## src/rtl/ahb_apb_arbiter.sv

```systemverilog
// rtl/ahb_apb_arbiter.sv - round-robin arbiter sharing the AHB-to-APB bridge slave port
module ahb_apb_arbiter #(
   parameter int NO_OF_MASTERS = 4,
   parameter int MAX_HOLD      = 8
) (
   input  logic                                 HCLK,
   input  logic                                 HRESETn,
   input  logic [NO_OF_MASTERS-1:0]             HBUSREQ,
   input  logic [NO_OF_MASTERS-1:0]             HLOCK,
   input  logic [NO_OF_MASTERS-1:0][31:0]       M_HADDR,
   input  logic [NO_OF_MASTERS-1:0][1:0]        M_HTRANS,
   input  logic [NO_OF_MASTERS-1:0]             M_HWRITE,
   input  logic [NO_OF_MASTERS-1:0][31:0]       M_HWDATA,
   output logic [NO_OF_MASTERS-1:0]             HGRANT,
   output logic [$clog2(NO_OF_MASTERS)-1:0]     HMASTER,
   output logic [31:0]                          HADDR,
   output logic [1:0]                           HTRANS,
   output logic                                 HWRITE,
   output logic                                 HSEL,
   output logic [31:0]                          HWDATA,
   input  logic                                 HREADY,
   input  logic [1:0]                           HRESP
);

   localparam int MW = $clog2(NO_OF_MASTERS);
   localparam logic [1:0] TRANS_IDLE = 2'b00;

   typedef enum logic [1:0] {
      IDLE  = 2'd0,
      OWN   = 2'd1,
      DRAIN = 2'd2
   } state_t;

   state_t                   state_q, state_d;
   logic [NO_OF_MASTERS-1:0] grant_q;
   logic [MW-1:0]            hmaster_q;
   logic [MW-1:0]            last_grant_q;
   logic [7:0]               beat_cnt_q;
   logic [MW-1:0]            dphase_owner_q;
   logic                     dphase_vld_q;

   logic [MW-1:0]            winner;
   logic [MW-1:0]            cand;
   logic                     found;
   logic [NO_OF_MASTERS-1:0] winner_onehot;
   logic                     any_req;
   logic                     accept;
   logic [7:0]               beat_next;
   logic                     other_req;
   logic                     rel_idle;
   logic                     rel_hold;
   logic                     do_release;
   logic                     unused_hresp;

   // Responses go straight from the bridge to the masters; errors never steer arbitration.
   assign unused_hresp = ^HRESP;

   assign HGRANT  = grant_q;
   assign HMASTER = hmaster_q;
   assign HWDATA  = M_HWDATA[dphase_owner_q];

   // Round-robin pick: first requester scanning upward from the previous owner, wrapping.
   always_comb begin
      winner = last_grant_q;
      cand   = '0;
      found  = 1'b0;
      for (int i = 1; i <= NO_OF_MASTERS; i++) begin
         cand = MW'((int'(last_grant_q) + i) % NO_OF_MASTERS);
         if (!found && HBUSREQ[cand]) begin
            winner = cand;
            found  = 1'b1;
         end
      end
   end

   assign winner_onehot = {{(NO_OF_MASTERS-1){1'b0}}, 1'b1} << winner;
   assign any_req       = |HBUSREQ;

   // Address phase reaches the bridge only while a master owns the bus.
   always_comb begin
      HADDR  = '0;
      HTRANS = TRANS_IDLE;
      HWRITE = 1'b0;
      HSEL   = 1'b0;
      if (state_q == OWN) begin
         HADDR  = M_HADDR[hmaster_q];
         HTRANS = M_HTRANS[hmaster_q];
         HWRITE = M_HWRITE[hmaster_q];
         HSEL   = M_HTRANS[hmaster_q][1];
      end
   end

   assign accept    = (state_q == OWN) && HTRANS[1] && HREADY;
   // The hold count includes the transfer accepted this cycle, so an owner gets
   // exactly MAX_HOLD transfers per tenure when others are waiting.
   assign beat_next = (beat_cnt_q == 8'hFF) ? beat_cnt_q : beat_cnt_q + {7'd0, accept};
   assign other_req = |(HBUSREQ & ~grant_q);
   assign rel_idle  = !HBUSREQ[hmaster_q] && (M_HTRANS[hmaster_q] == TRANS_IDLE);
   assign rel_hold  = (beat_next >= 8'(MAX_HOLD)) && !HLOCK[hmaster_q] && other_req &&
                      (accept || (HTRANS == TRANS_IDLE));
   assign do_release = (state_q == OWN) && (rel_idle || rel_hold);

   // State register.
   always_ff @(posedge HCLK or negedge HRESETn) begin
      if (!HRESETn) state_q <= IDLE;
      else          state_q <= state_d;
   end

   // Next state: grant, hold until release, then wait out the last data phase.
   always_comb begin
      state_d = state_q;
      case (state_q)
         IDLE:    if (any_req) state_d = OWN;
         OWN:     if (do_release) state_d = DRAIN;
         DRAIN:   if (!dphase_vld_q || HREADY) state_d = IDLE;
         default: state_d = IDLE;
      endcase
   end

   // Grant, owner, hold counter and data-phase tracking.
   always_ff @(posedge HCLK or negedge HRESETn) begin
      if (!HRESETn) begin
         grant_q        <= '0;
         hmaster_q      <= '0;
         last_grant_q   <= MW'(NO_OF_MASTERS - 1);
         beat_cnt_q     <= '0;
         dphase_owner_q <= '0;
         dphase_vld_q   <= 1'b0;
      end else begin
         if (accept) begin
            dphase_owner_q <= hmaster_q;
            dphase_vld_q   <= 1'b1;
         end else if (HREADY) begin
            dphase_vld_q   <= 1'b0;
         end
         case (state_q)
            IDLE: begin
               if (any_req) begin
                  grant_q      <= winner_onehot;
                  hmaster_q    <= winner;
                  last_grant_q <= winner;
                  beat_cnt_q   <= '0;
               end
            end
            OWN: begin
               beat_cnt_q <= beat_next;
               if (do_release) grant_q <= '0;
            end
            default: grant_q <= '0;
         endcase
      end
   end

endmodule

```

## config.mk

```make
export PLATFORM = asap7
export DESIGN_NAME = ahb_apb_arbiter
export DESIGN_NICKNAME = d
export VERILOG_FILES = /design/src/rtl/ahb_apb_arbiter.sv
export SDC_FILE = /design/constraint.sdc
export NUM_CORES = 1
export LEC_CHECK = 0
export BUFFER_PORTS_ARGS = -buffer_cell BUFx4_ASAP7_75t_R
export CORE_MARGIN = 1
export CORE_UTILIZATION = 44
export CORNER = TC
export CTS_CLUSTER_DIAMETER = 5
export DETAILED_ROUTE_END_ITERATION = 6
export HOLD_SLACK_MARGIN = 3.0
export PLACE_DENSITY = 0.8
export SLEW_MARGIN = 20
export SYNTH_ARGS = -nofsm -noshare
export SYNTH_HDL_FRONTEND = slang
export SYNTH_SLANG_ARGS = --single-unit
export TNS_END_PERCENT = 10
```

## constraint.sdc

```tcl
# times in ps, capacitances in fF
create_clock -name HCLK -period 390 [get_ports HCLK]
set_input_delay 0 -clock HCLK [delete_from_list [all_inputs] [get_ports HCLK]]
set_output_delay 0 -clock HCLK [all_outputs]
set_load 5 [all_outputs]
```

### Yosys cells after proc, flatten, opt, wreduce, memory -nomap -nowiden

Cells that the tools add are included.

| storage, ports and cells | value |
|---|---|
| register bits after elaboration | 21 |
| latch bits | 0 |
| memory bits (writable) | 0 |
| bits in read-only memories | 0 |
| input port bits | 281 |
| output and inout bits | 74 |
| logic and storage cells | 101 |
| memories | 0 |

| cells by class | value |
|---|---|
| $add $sub $neg | 5 |
| multipliers | 0 |
| div/mod/pow operators | 0 |
| $lt $le $gt $ge | 7 |
| eq/ne operators | 6 |
| shift-type cells | 1 |
| multiplexer cells | 43 |
| bitwise operators | 2 |
| reductions and logical operators | 30 |

Operator list:

| kind | number |
|---|---|
| binary-select mux 32 bit (select 2 bit) | 2 |
| 2-to-1 mux 32 bit | 3 |
| less-than comparator 2 x 3 -> 1 bit (second input constant) | 6 |
| 2-to-1 mux 2 bit | 9 |
| 2-to-1 mux 8 bit | 2 |
| case mux 8 bit (2 select lines) | 1 |
| binary-select mux 1 bit (select 2 bit) | 7 |
| 2-to-1 mux 1 bit | 14 |
| logical AND 1 bit | 10 |
| adder 8 x 1 -> 8 bit | 1 |
| equality test 8 bit (second input constant) | 1 |
| greater-or-equal comparator 8 x 4 -> 1 bit (second input constant) | 1 |
| 2-to-1 mux 4 bit | 2 |
| case mux 4 bit (2 select lines) | 1 |
| OR reduction 4 bit | 2 |
| zero test 1 bit | 6 |
| zero test 2 bit | 3 |
| != test 2 bit (second input constant) | 3 |
| case mux 2 bit (3 select lines) | 1 |
| AND reduction 2 bit | 3 |
| adder 2 x 1 -> 2 bit (second input constant) | 2 |
| adder 2 bit (second input constant) | 2 |
| bitwise AND 4 bit | 1 |
| binary-select mux 2 bit (select 2 bit) | 1 |
| other kinds (7) | 10 |

### Longest topological paths before layout

Gate-level depths: netlist of run 1.

| logic depth | value |
|---|---|
| depth after elaboration | 16 |
| depth in mapped cells | 9 |
| gate-level depth less buffers | 8 |

### Least setup slack after synthesis of run 1

OpenSTA, ideal clock, no wires.

| timing path | value |
|---|---|
| path kind | reg-to-reg |
| start point | reg beat_cnt_q[3] |
| end point | reg grant_q[0] (netlist: HGRANT[0]) |
| library setup time | 21.9 ps |
| data arrival time | 299.7 ps |
| required time | 368.1 ps |
| setup slack | 68.4 ps |
| stages on the path, launching flop included | 9 |
| path buffers | 1 |
| period minus slack after synthesis | 321.6 ps |
| cells stage by stage | DFFASRHQNx1 -> OR3x2 -> OR2x2 -> BUFx3 -> NOR2x1 -> OR5x1 -> AOI22x1 -> AO21x1 -> AO221x1 |

| between the ends | value |
|---|---|
| word-level cells in the longest chain between the ends | 10 |
| elaborated cells between the ends (all ways) | 11 |
| classes of those cells | 1 x add/sub; 1 x order compare; 2 x eq/ne; 1 x mux; 6 x reduce/logical |

RTL lines:

| what | line | text |
|---|---|---|
| start, declared | 38 | `logic [7:0] beat_cnt_q;` |
| start signal, assigned | 146 | `beat_cnt_q <= beat_next;` |
| adder 8 x 1 -> 8 bit or equality test 8 bit (tied branches) | 96 | `assign beat_next = (beat_cnt_q == 8'hFF) ? beat_cnt_q : beat_cnt_q + {7'd0, accept};` |
| 2-to-1 mux 8 bit (*) | 96 |  |
| greater-or-equal comparator 8 x 4 -> 1 bit (*) | 99 | `assign rel_hold = (beat_next >= 8'(MAX_HOLD)) && !HLOCK[hmaster_q] && other_req &&` |
| logical AND 1 bit (*) (3 in a row) | 99 |  |
| logical OR 1 bit (*) | 101 | `assign do_release = (state_q == OWN) && (rel_idle \|\| rel_hold);` |
| logical AND 1 bit (*) | 101 |  |
| != test 2 bit (no line) (*) | -- |  |
| AND reduction 2 bit (no line) (*) | -- |  |
| end signal, assigned | 139 | `grant_q <= winner_onehot;` |
| end, declared | 35 | `logic [NO_OF_MASTERS-1:0] grant_q;` |

Every way passes the cells marked *; elsewhere a longest branch is shown, timed or not.
A chain may end at the register's enable or synchronous reset.

### Final worst setup path of run 1

| timing path | value |
|---|---|
| start point | reg hmaster_q[1] (netlist: HMASTER[1]) |
| end point | out HADDR[3] |

| between the ends | value |
|---|---|
| word-level cells in the longest chain between the ends | 3 |

RTL lines:

| what | line | text |
|---|---|---|
| start, declared | 36 | `logic [MW-1:0] hmaster_q;` |
| start signal, assigned | 140 | `hmaster_q <= winner;` |
| binary-select mux 32 bit (select 2 bit) | 86 | `HADDR = M_HADDR[hmaster_q];` |
| 2-to-1 mux 32 bit (not written as such) | 86 |  |
| 2-to-1 mux 32 bit | 85 | `if (state_q == OWN) begin` |
| end, declared | 16 | `output logic [31:0] HADDR,` |

No other way between the ends. The select of a mux whose other input is x is not followed.

==> results.cfg, run 1 <==
[floorplanning]
die_h_um = 14.0
core_area_um2 = 142
start_util = 0.444
rows = 44
io_pins = 355
die_x_um = 14.0
dieArea_um2 = 195

[global_route]
grt_use_m2 = 0.273
gr-usage-m3 = 0.267
grt_pass1_vias = 6927
m4_usage = 0.107
grt_max_degree = 97
grt_busiest_layer = M2
grt_overflow = 0
grt_pass1_wl_mm = 3.57
grt_usage = 0.145

[drt]
m4_length_um = 438
drt_iter0_drc = 238
drt-m2-wl_um = 753
drcViolationCount = 0
wl_m3_mm = 1.01
wl_mm = 2.39
drtPass1Iterations = 4
wl_per_cell_um = 2.21
viasPerCell = 6.77
num_vias = 7314
ant_nets = 0

[layout]
nets = 1275
drive_above_1_share = 0.637
fin_area_um2 = 100
syn2layout_area_growth_pct = 59.1
fin_util = 0.707
diodes = 0

[clock_tree]
cts_buffers = 3
clkSlewWorstSetupHoldPaths_ps = 26
cts_tree = done
post_cts_resized = 0
h-tree-depth = 1
clkLatencyLatePin_ps = 54
root_buffer = BUFx4
ctsLongestPathBuffers = 2
clock-sinks = 21

[timing]
maxSlewViolCount = 0
setup_viol = 0
rsz0062_at_grt = no
period_share = 0.897
tightest_slew_ps = 150
fin_skew_ps = 2.91
min_period_ps = 350
setup_tns_ps = 0
fmax_mhz = 2860
hold_viol = 0
relSlewSlack = 0.532

[yosys]
netlist_area_um2 = 63.0
netlist.area_leader.share = 0.161
ys_types = 29
synthTopCellsByArea = AO21x1 (16%), AND2x2 (15%), OA211x2 (13%)
synth_top_cell_by_area = AO21x1
seq_area_frac_synth = 0.126
async_flop_share = 1.00
syn_avg_cell_area_um2 = 0.0962
synthCells = 655
ys_seq_elements = 21
synth_flop_cell = DFFASRHQNx1
synth_warnings = 1

[setup_path]
reg2reg_depth = 7
arrival_ps = 350
critPathMaxFanout = 46
r2r-start = beat_cnt_q[3]
endpoint_kind = output pin
r2r_slack_ps = 43
crit_type = flip-flop to output pin
required_ps = 390
worst_setup_path_start_kind = flip-flop
r2r_end = HGRANT[0]

[pwr]
switching_share = 0.481
finalPower_mw = 1.61
switchingPower_mw = 0.776
peakVddDrop_v = 0.00514
internal_power_mw = 0.838
p_comb_frac = 0.908
power.leakage_nw = 95.7
power_density_nw_per_um2 = 16100
seqPwrFrac = 0.063
power_frac_clock = 0.029

[hold_path]
worstHoldPathType = input pin to asynchronous set/reset pin

[job]
maxCapViolations = 0

[placed_design]
postPlaceCellArea_um2 = 99.3
portBuffers = 352
dp_hpwl_mm = 2.02
gp_congestion = 0.615

[outcome]
status = complete, no violations
power by group through the flow:
| stage | logic (mW) | registers, mW | clock network [mW] |
|---|---|---|---|
| 6_report | 1.47 | 0.102 | 0.0460 |
| 5_1_grt | 1.52 | 0.104 | 0.0479 |
| 3_5_place_dp | 1.46 | 0.104 | 0 |
| 2_1_floorplan | 1.10 | 0.0925 | 0 |
| 4_1_cts | 1.47 | 0.102 | 0.0464 |
| 3_3_place_gp | 1.45 | 0.103 | 0 |
cell usage in the layout, fill, tap and decap left out, types with 5 or more instances in the layout:
cell and n:
NOR2x1 13, OR3x1 9, NAND2x1 39, AO221x1 5, OA211x2 69, AND2x2 110, OAI21x1 6, AOI21x1 10
AO21x1 116, DFFASRHQNx1 21, INVx1 91, OR4x1 5, BUFx2 6, BUFx3 9, OA21x2 39, AND3x1 8
BUFx4 355, OR2x2 37, TIEHIx1 21
critical path, stage by stage (launching register included):
cell,delay (ps)
DFFASRHQNx1,77
BUFx3,55
AND2x2,41
AO21x1,23
OR2x2,23
OA211x2,35
BUFx4,32
through the flow:
step,hold slack (ps),setup WS [ps],std cells
3_5_place_dp,11.9,49.5,1071
6_report,8.62,40.2,1081
4_1_cts,8.98,43.0,1081
5_1_grt,10.1,28.7,1081
2_1_floorplan,-26.7,68.4,675
3_3_place_gp,11.6,60.4,1071
cell families (layout without fill, tap and decap cells):
logic type / Yosys count / count (layout) / share of synthesized area
buffers and inverters: 147 / 465 / 0.129
XOR/XNOR: 1 / 1 / 0.00255
other: 1 / 21 / 0.000694
AND/OR/NAND/NOR: 228 / 228 / 0.322
AO/OA/AOI/OAI: 257 / 257 / 0.419
flip-flops: 21 / 21 / 0.126
how the worst max path moves through the flow:
stage                       start         to  slack, ps  cells after the start
finish                 HMASTER[1]   HADDR[3]         40                      6
global route           HMASTER[1]   HADDR[3]         29                      6
CTS                    HMASTER[1]   HADDR[9]         43                      6
detailed placement     HMASTER[1]  HGRANT[1]         49                      8
global placement    beat_cnt_q[3]  HGRANT[1]         60                      7
floorplan           beat_cnt_q[3]  HGRANT[0]         68                      8
flip-flops by register name, indices dropped and copies added (netlist names):
name,flops
state_q,2
dphase_vld_q,1
HGRANT,4
last_grant_q,2
beat_cnt_q,8
dphase_owner_q,2
HMASTER,2
cell usage after synthesis (5+ instances only):
library cell,instances
NOR2x1,13
OR3x1,9
OR4x1,5
INVx1,91
OA21x2,39
BUFx2,52
AND2x2,110
AND3x1,8
AOI21x1,10
NAND2x1,39
OAI21x1,6
DFFASRHQNx1,21
AO21x1,116
AO221x1,5
OR2x2,37
OA211x2,69
routing by layer:
metal / vias up / part of all wire
M3: 674 / 0.42
M4: 156 / 0.18
M2: 3622 / 0.31
M1: 2862 / -
M6: 0 / 0
M7: - / 0
M5: 0 / 0.080
repair_timing:
| action | in CTS | in global routing |
|---|---|---|
| hold buffers | 6 | 0 |
| setup buffers | 0 | 0 |
| endpoints found under the hold margin | 25 | 0 |
final cells by class:
cell class | instances | area [um^2]
flip-flops and latches | 21 | 7.96
repair buffers | 368 | 37.3
multi-input cells | 486 | 46.8
well taps | 88 | 2.57
inverters | 93 | 4.13
clock buffers | 4 | 0.510
tie cells | 21 | 0.919
fillers | 840 | 41.6
Power figures use the tool's default switching activity.
==> inputs of run 2 (changes only) <==
PLACE_DENSITY = 0.88   (was 0.8)
==> run 2 against run 1 <==
Compared with the run above:
- sequential share of layout area hardly changed
- clock power grew 1%
- final area rose by 0.12%
- non-clock buffer count is the same
- cell count did not move
- first-iteration DRC count decreased by 6.3%
- die area unchanged
- worst hold slack worse by 0.10 ps
- utilization increased by 0.082 points
- setup slack got worse by 11 ps
- critical path type is now flip-flop to flip-flop
- largest power group unchanged
==> results.cfg, run 2 (synthesized netlist as in run 1, its figures left out) <==
[floorplanning]
start_util = 0.444
rows = 44
die_h_um = 14.0
dieArea_um2 = 195
core_area_um2 = 142
die_x_um = 14.0
io_pins = 355

[timing]
rsz0062_at_grt = no
setup_viol = 0
fmax_mhz = 2770
relSlewSlack = 0.578
maxSlewViolCount = 0
min_period_ps = 361
fin_skew_ps = 3.30
setup_ws_ps = 28.9
tightest_slew_ps = 135
whs_ps = 8.52
hold_viol = 0
setup_tns_ps = 0
period_share = 0.926

[setup_path]
cp_slowest_cell = DFFASRHQNx1
endpoint_kind = flip-flop
required_ps = 428
arrival_ps = 400
slowest_delay_ps = 83
cp_common_cell = AO21x1
critPathMaxFanout = 38
crit_type = flip-flop to flip-flop
r2r_slack_ps = 29
crit_chain = INVx1 > BUFx3 > OA211x2 > NOR2x1 > AO21x1 > AO21x1 > AO21x1 > AO221x1
worstSetupStartpoint = HMASTER[0]
reg2reg_depth = 8
worst_setup_path_start_kind = flip-flop
cp-endpoint = HGRANT[2]
r2r_end = HGRANT[2]
r2r-start = HMASTER[0]

[hold_path]
worstHoldPathType = input pin to asynchronous set/reset pin

[drt]
num_vias = 7120
drtPass1Iterations = 4
wl_mm = 2.25
viasPerCell = 6.59
wl_m3_um = 901
drt_iter0_drc = 223
ant_nets = 0
wl_per_cell_um = 2.08
drt-m2-wl_um = 736
m4_length_um = 436
drcViolationCount = 0

[layout]
final_common_cell = BUFx4
fin_area_um2 = 100
diodes = 0
top_register = beat_cnt_q
nets = 1275
final_cells = 1081
drive_above_1_share = 0.637
fin_util = 0.708
final_cell_mix = BUFx4 (355), AO21x1 (116), AND2x2 (110), INVx1 (91), OA211x2 (69)
syn2layout_area_growth_pct = 59.3
largest_register_ffs = 8

[clock_tree]
h-tree-depth = 1
hold_buffers = 6
clkLatencyLatePin_ps = 54
clock-sinks = 21
cts_setup_buffers = 0
cts_buffers = 3
clkSlewWorstSetupHoldPaths_ps = 26
ctsLongestPathBuffers = 2
cts_tree = done
post_cts_resized = 0
root_buffer = BUFx4

[global_route]
grt_usage = 0.135
grt_pass1_vias = 6604
grt_max_degree = 84
grt_overflow = 0
grt_pass1_wl_mm = 3.37

[pwr]
power.leakage_nw = 95.9
finalPower_mw = 1.61
peakVddDrop_v = 0.00482
power_density_nw_per_um2 = 16100

[outcome]
status = complete, no violations

[placed_design]
dp_hpwl_mm = 1.86
postPlaceCellArea_um2 = 99.4
gp_congestion = 0.604
dp_cells = 1071
pre_cts_ws_ps = 37.3
portBuffers = 352

[job]
maxCapViolations = 0
-- run 2: worst max-delay path: cells and delay by family, from the launching register on --
kind	cells	cell delay, ps
buffers and inverters	2	64
and+or+nand+nor	1	21
AOI/OAI and AO/OA	5	166
DFF	1	83
-- run 2: worst min-delay path by stage --
stage          slack [ps]    start           endpoint
3_5_place_dp           13  HRESETn         state_q[0]
6_report                9  HRESETn          HGRANT[0]
2_1_floorplan         -27  HRESETn    last_grant_q[0]
3_3_place_gp           12  HRESETn         HMASTER[0]
4_1_cts                10   HREADY  dphase_owner_q[0]
5_1_grt                 9  HRESETn          HGRANT[0]
-- run 2: final cells by class --
class | count | area [um^2]
Timing Repair Buffer | 368 | 37.4
Multi-Input combinational cell | 486 | 46.8
Inverter | 93 | 4.13
Tap cell | 88 | 2.57
Fill cell | 816 | 41.5
Sequential cell | 21 | 7.96
Clock buffer | 4 | 0.510
Tie cell | 21 | 0.919
-- run 2: power breakdown --
part,internal [mW],switching (mW)
sequential,0.0787,0.0263
combinational,0.736,0.723
clock,0.0247,0.0218
total,0.840,0.771
-- run 2: routing by layer --
layer / GRT usage / share of wire / up-vias
M7: 0 / 0 / -
M6: 0.00233 / 0.0013 / 4
M5: 0.0589 / 0.074 / 2
M4: 0.105 / 0.19 / 145
M3: 0.232 / 0.40 / 636
M2: 0.274 / 0.33 / 3471
M1: - / - / 2862
==> inputs of run 3 (changes only) <==
CORE_UTILIZATION = 45   (was 44)
CTS_BUF_LIST = BUFx8_ASAP7_75t_R   (was default)
PLACE_DENSITY = 0.89   (was 0.88)
RECOVER_POWER = 100   (was default)
==> run 3 against run 2 <==
Compared with the run above:
- via count barely moved
- largest power group unchanged
- critical path depth fell by 2
- first-iteration DRC count rose by 12%
- critical endpoint is now HADDR[11]
==> results.cfg, run 3 (synthesized netlist as in run 1, its figures left out) <==
[timing]
setup_viol = 0
period_share = 0.946
rsz0062_at_grt = no
fmax_mhz = 2710
relSlewSlack = 0.319
min_period_ps = 369
maxSlewViolCount = 0
tightest_slew_ps = 218
setup_tns_ps = 0
fin_skew_ps = 2.32
hold_viol = 0

[setup_path]
crit_type = flip-flop to output pin
r2r_end = HGRANT[0]
cp_slowest_cell = DFFASRHQNx1
crit_chain = INVx1 > BUFx3 > AO21x1 > OR2x2 > OA211x2 > BUFx4
worstSetupStartpoint = HMASTER[1]
worst_setup_path_start_kind = flip-flop
critPathMaxFanout = 55
slowest_delay_ps = 82
required_ps = 390
endpoint_kind = output pin
r2r-start = HMASTER[0]
reg2reg_depth = 8
cp-endpoint = HADDR[11]
r2r_slack_ps = 30
arrival_ps = 369

[layout]
top_register = beat_cnt_q
seq_area_um2 = 7.96
final_common_cell = BUFx4
fin_area_um2 = 100
diodes = 0
fillCellCount = 816
drive_above_1_share = 0.635
largest_register_ffs = 8
syn2layout_area_growth_pct = 59.1
final_cell_mix = BUFx4 (352), AO21x1 (116), AND2x2 (110), INVx1 (92), OA211x2 (69)
nets = 1276
fin_util = 0.733
multi_input_area_um2 = 46.8

[floorplanning]
rows = 43
dieArea_um2 = 191
start_util = 0.461
core_area_um2 = 137
die_x_um = 13.8
io_pins = 355
die_h_um = 13.8

[drt]
drt_iter0_drc = 250
drtPass1Iterations = 4
ant_nets = 0
num_vias = 7124
wl_mm = 2.25
m4_length_um = 434
wl_per_cell_um = 2.09
wl_m3_um = 930
viasPerCell = 6.60
drcViolationCount = 0
drt-m2-wl_um = 736

[outcome]
status = complete, no violations

[placed_design]
dp_hpwl_mm = 1.87
gp_congestion = 0.622
postPlaceCellArea_um2 = 99.5
portBuffers = 352

[clock_tree]
ctsLongestPathBuffers = 2
cts_tree = done
hold_buffers = 4
root_buffer = BUFx8
cts_setup_buffers = 0
cts_buffers = 3
clkLatencyLatePin_ps = 46
clock-sinks = 21
post_cts_resized = 0
h-tree-depth = 1
clkSlewWorstSetupHoldPaths_ps = 17

[global_route]
grt_usage = 0.138
grt_max_degree = 81
grt_pass1_wl_mm = 3.40
grt_overflow = 0
grt_pass1_vias = 6510

[pwr]
power_density_nw_per_um2 = 16100
peakVddDrop_v = 0.00752
power.leakage_nw = 95.8

[job]
maxCapViolations = 0

[hold_path]
worstHoldPathType = input pin to asynchronous set/reset pin
run 3: cell types whose count changed in the layout (fill, tap and decap cells not counted), moves of 2 or more:
cell,previous run,this run
BUFx8,0,3
BUFx6f,3,1
BUFx4,355,352
BUFx3,7,9
run 3: layout make-up:
class,instances,area share
Multi-Input combinational cell,486,0.467
Timing Repair Buffer,369,0.373
Sequential cell,21,0.0794
Inverter,93,0.0410
Tap cell,86,0.0250
Tie cell,21,0.00917
Clock buffer,3,0.00524
Clock inverter,1,0.000582
run 3: per-stage QoR:
step	hold WS (ps)	setup slack (ps)	power, mW	cells
5_1_grt	7.24	16.6	1.67	1080
4_1_cts	4.72	40.4	1.62	1080
3_5_place_dp	12.0	38.3	1.57	1072
2_1_floorplan	-26.7	68.4	1.19	675
6_report	4.28	20.9	1.61	1080
3_3_place_gp	11.8	43.5	1.56	1072
run 3: metal layers:
layer | part of all wire | global-route usage | vias up
M1 | - | - | 2864
M5 | 0.068 | 0.0536 | 2
M4 | 0.19 | 0.108 | 128
M2 | 0.33 | 0.282 | 3493
M7 | 0 | 0 | -
M6 | 0 | 0 | 0
M3 | 0.41 | 0.240 | 637
run 3: how the worst min path moves through the flow:
stage / cells past startpoint / startpoint / endpoint
floorplan: 0 / HRESETn / last_grant_q[0]
global placement: 1 / HRESETn / dphase_owner_q[1]
detailed placement: 1 / HRESETn / beat_cnt_q[7]
CTS: 3 / HRESETn / beat_cnt_q[7]
global route: 3 / HRESETn / beat_cnt_q[7]
finish: 3 / HRESETn / beat_cnt_q[3]
run 3: critical path, delay by kind of cell (launching register included):
kind                   cells  cell delay (ps)
and+or+nand+nor            1               22
buffers and inverters      3              114
AOI/OAI and AO/OA          2               79
DFF                        1               82
run 3: power breakdown:
group	internal (mW)	total (mW)	switching [mW]
clock	0.0269	0.0485	0.0215
combinational	0.735	1.46	0.723
sequential	0.0791	0.104	0.0252
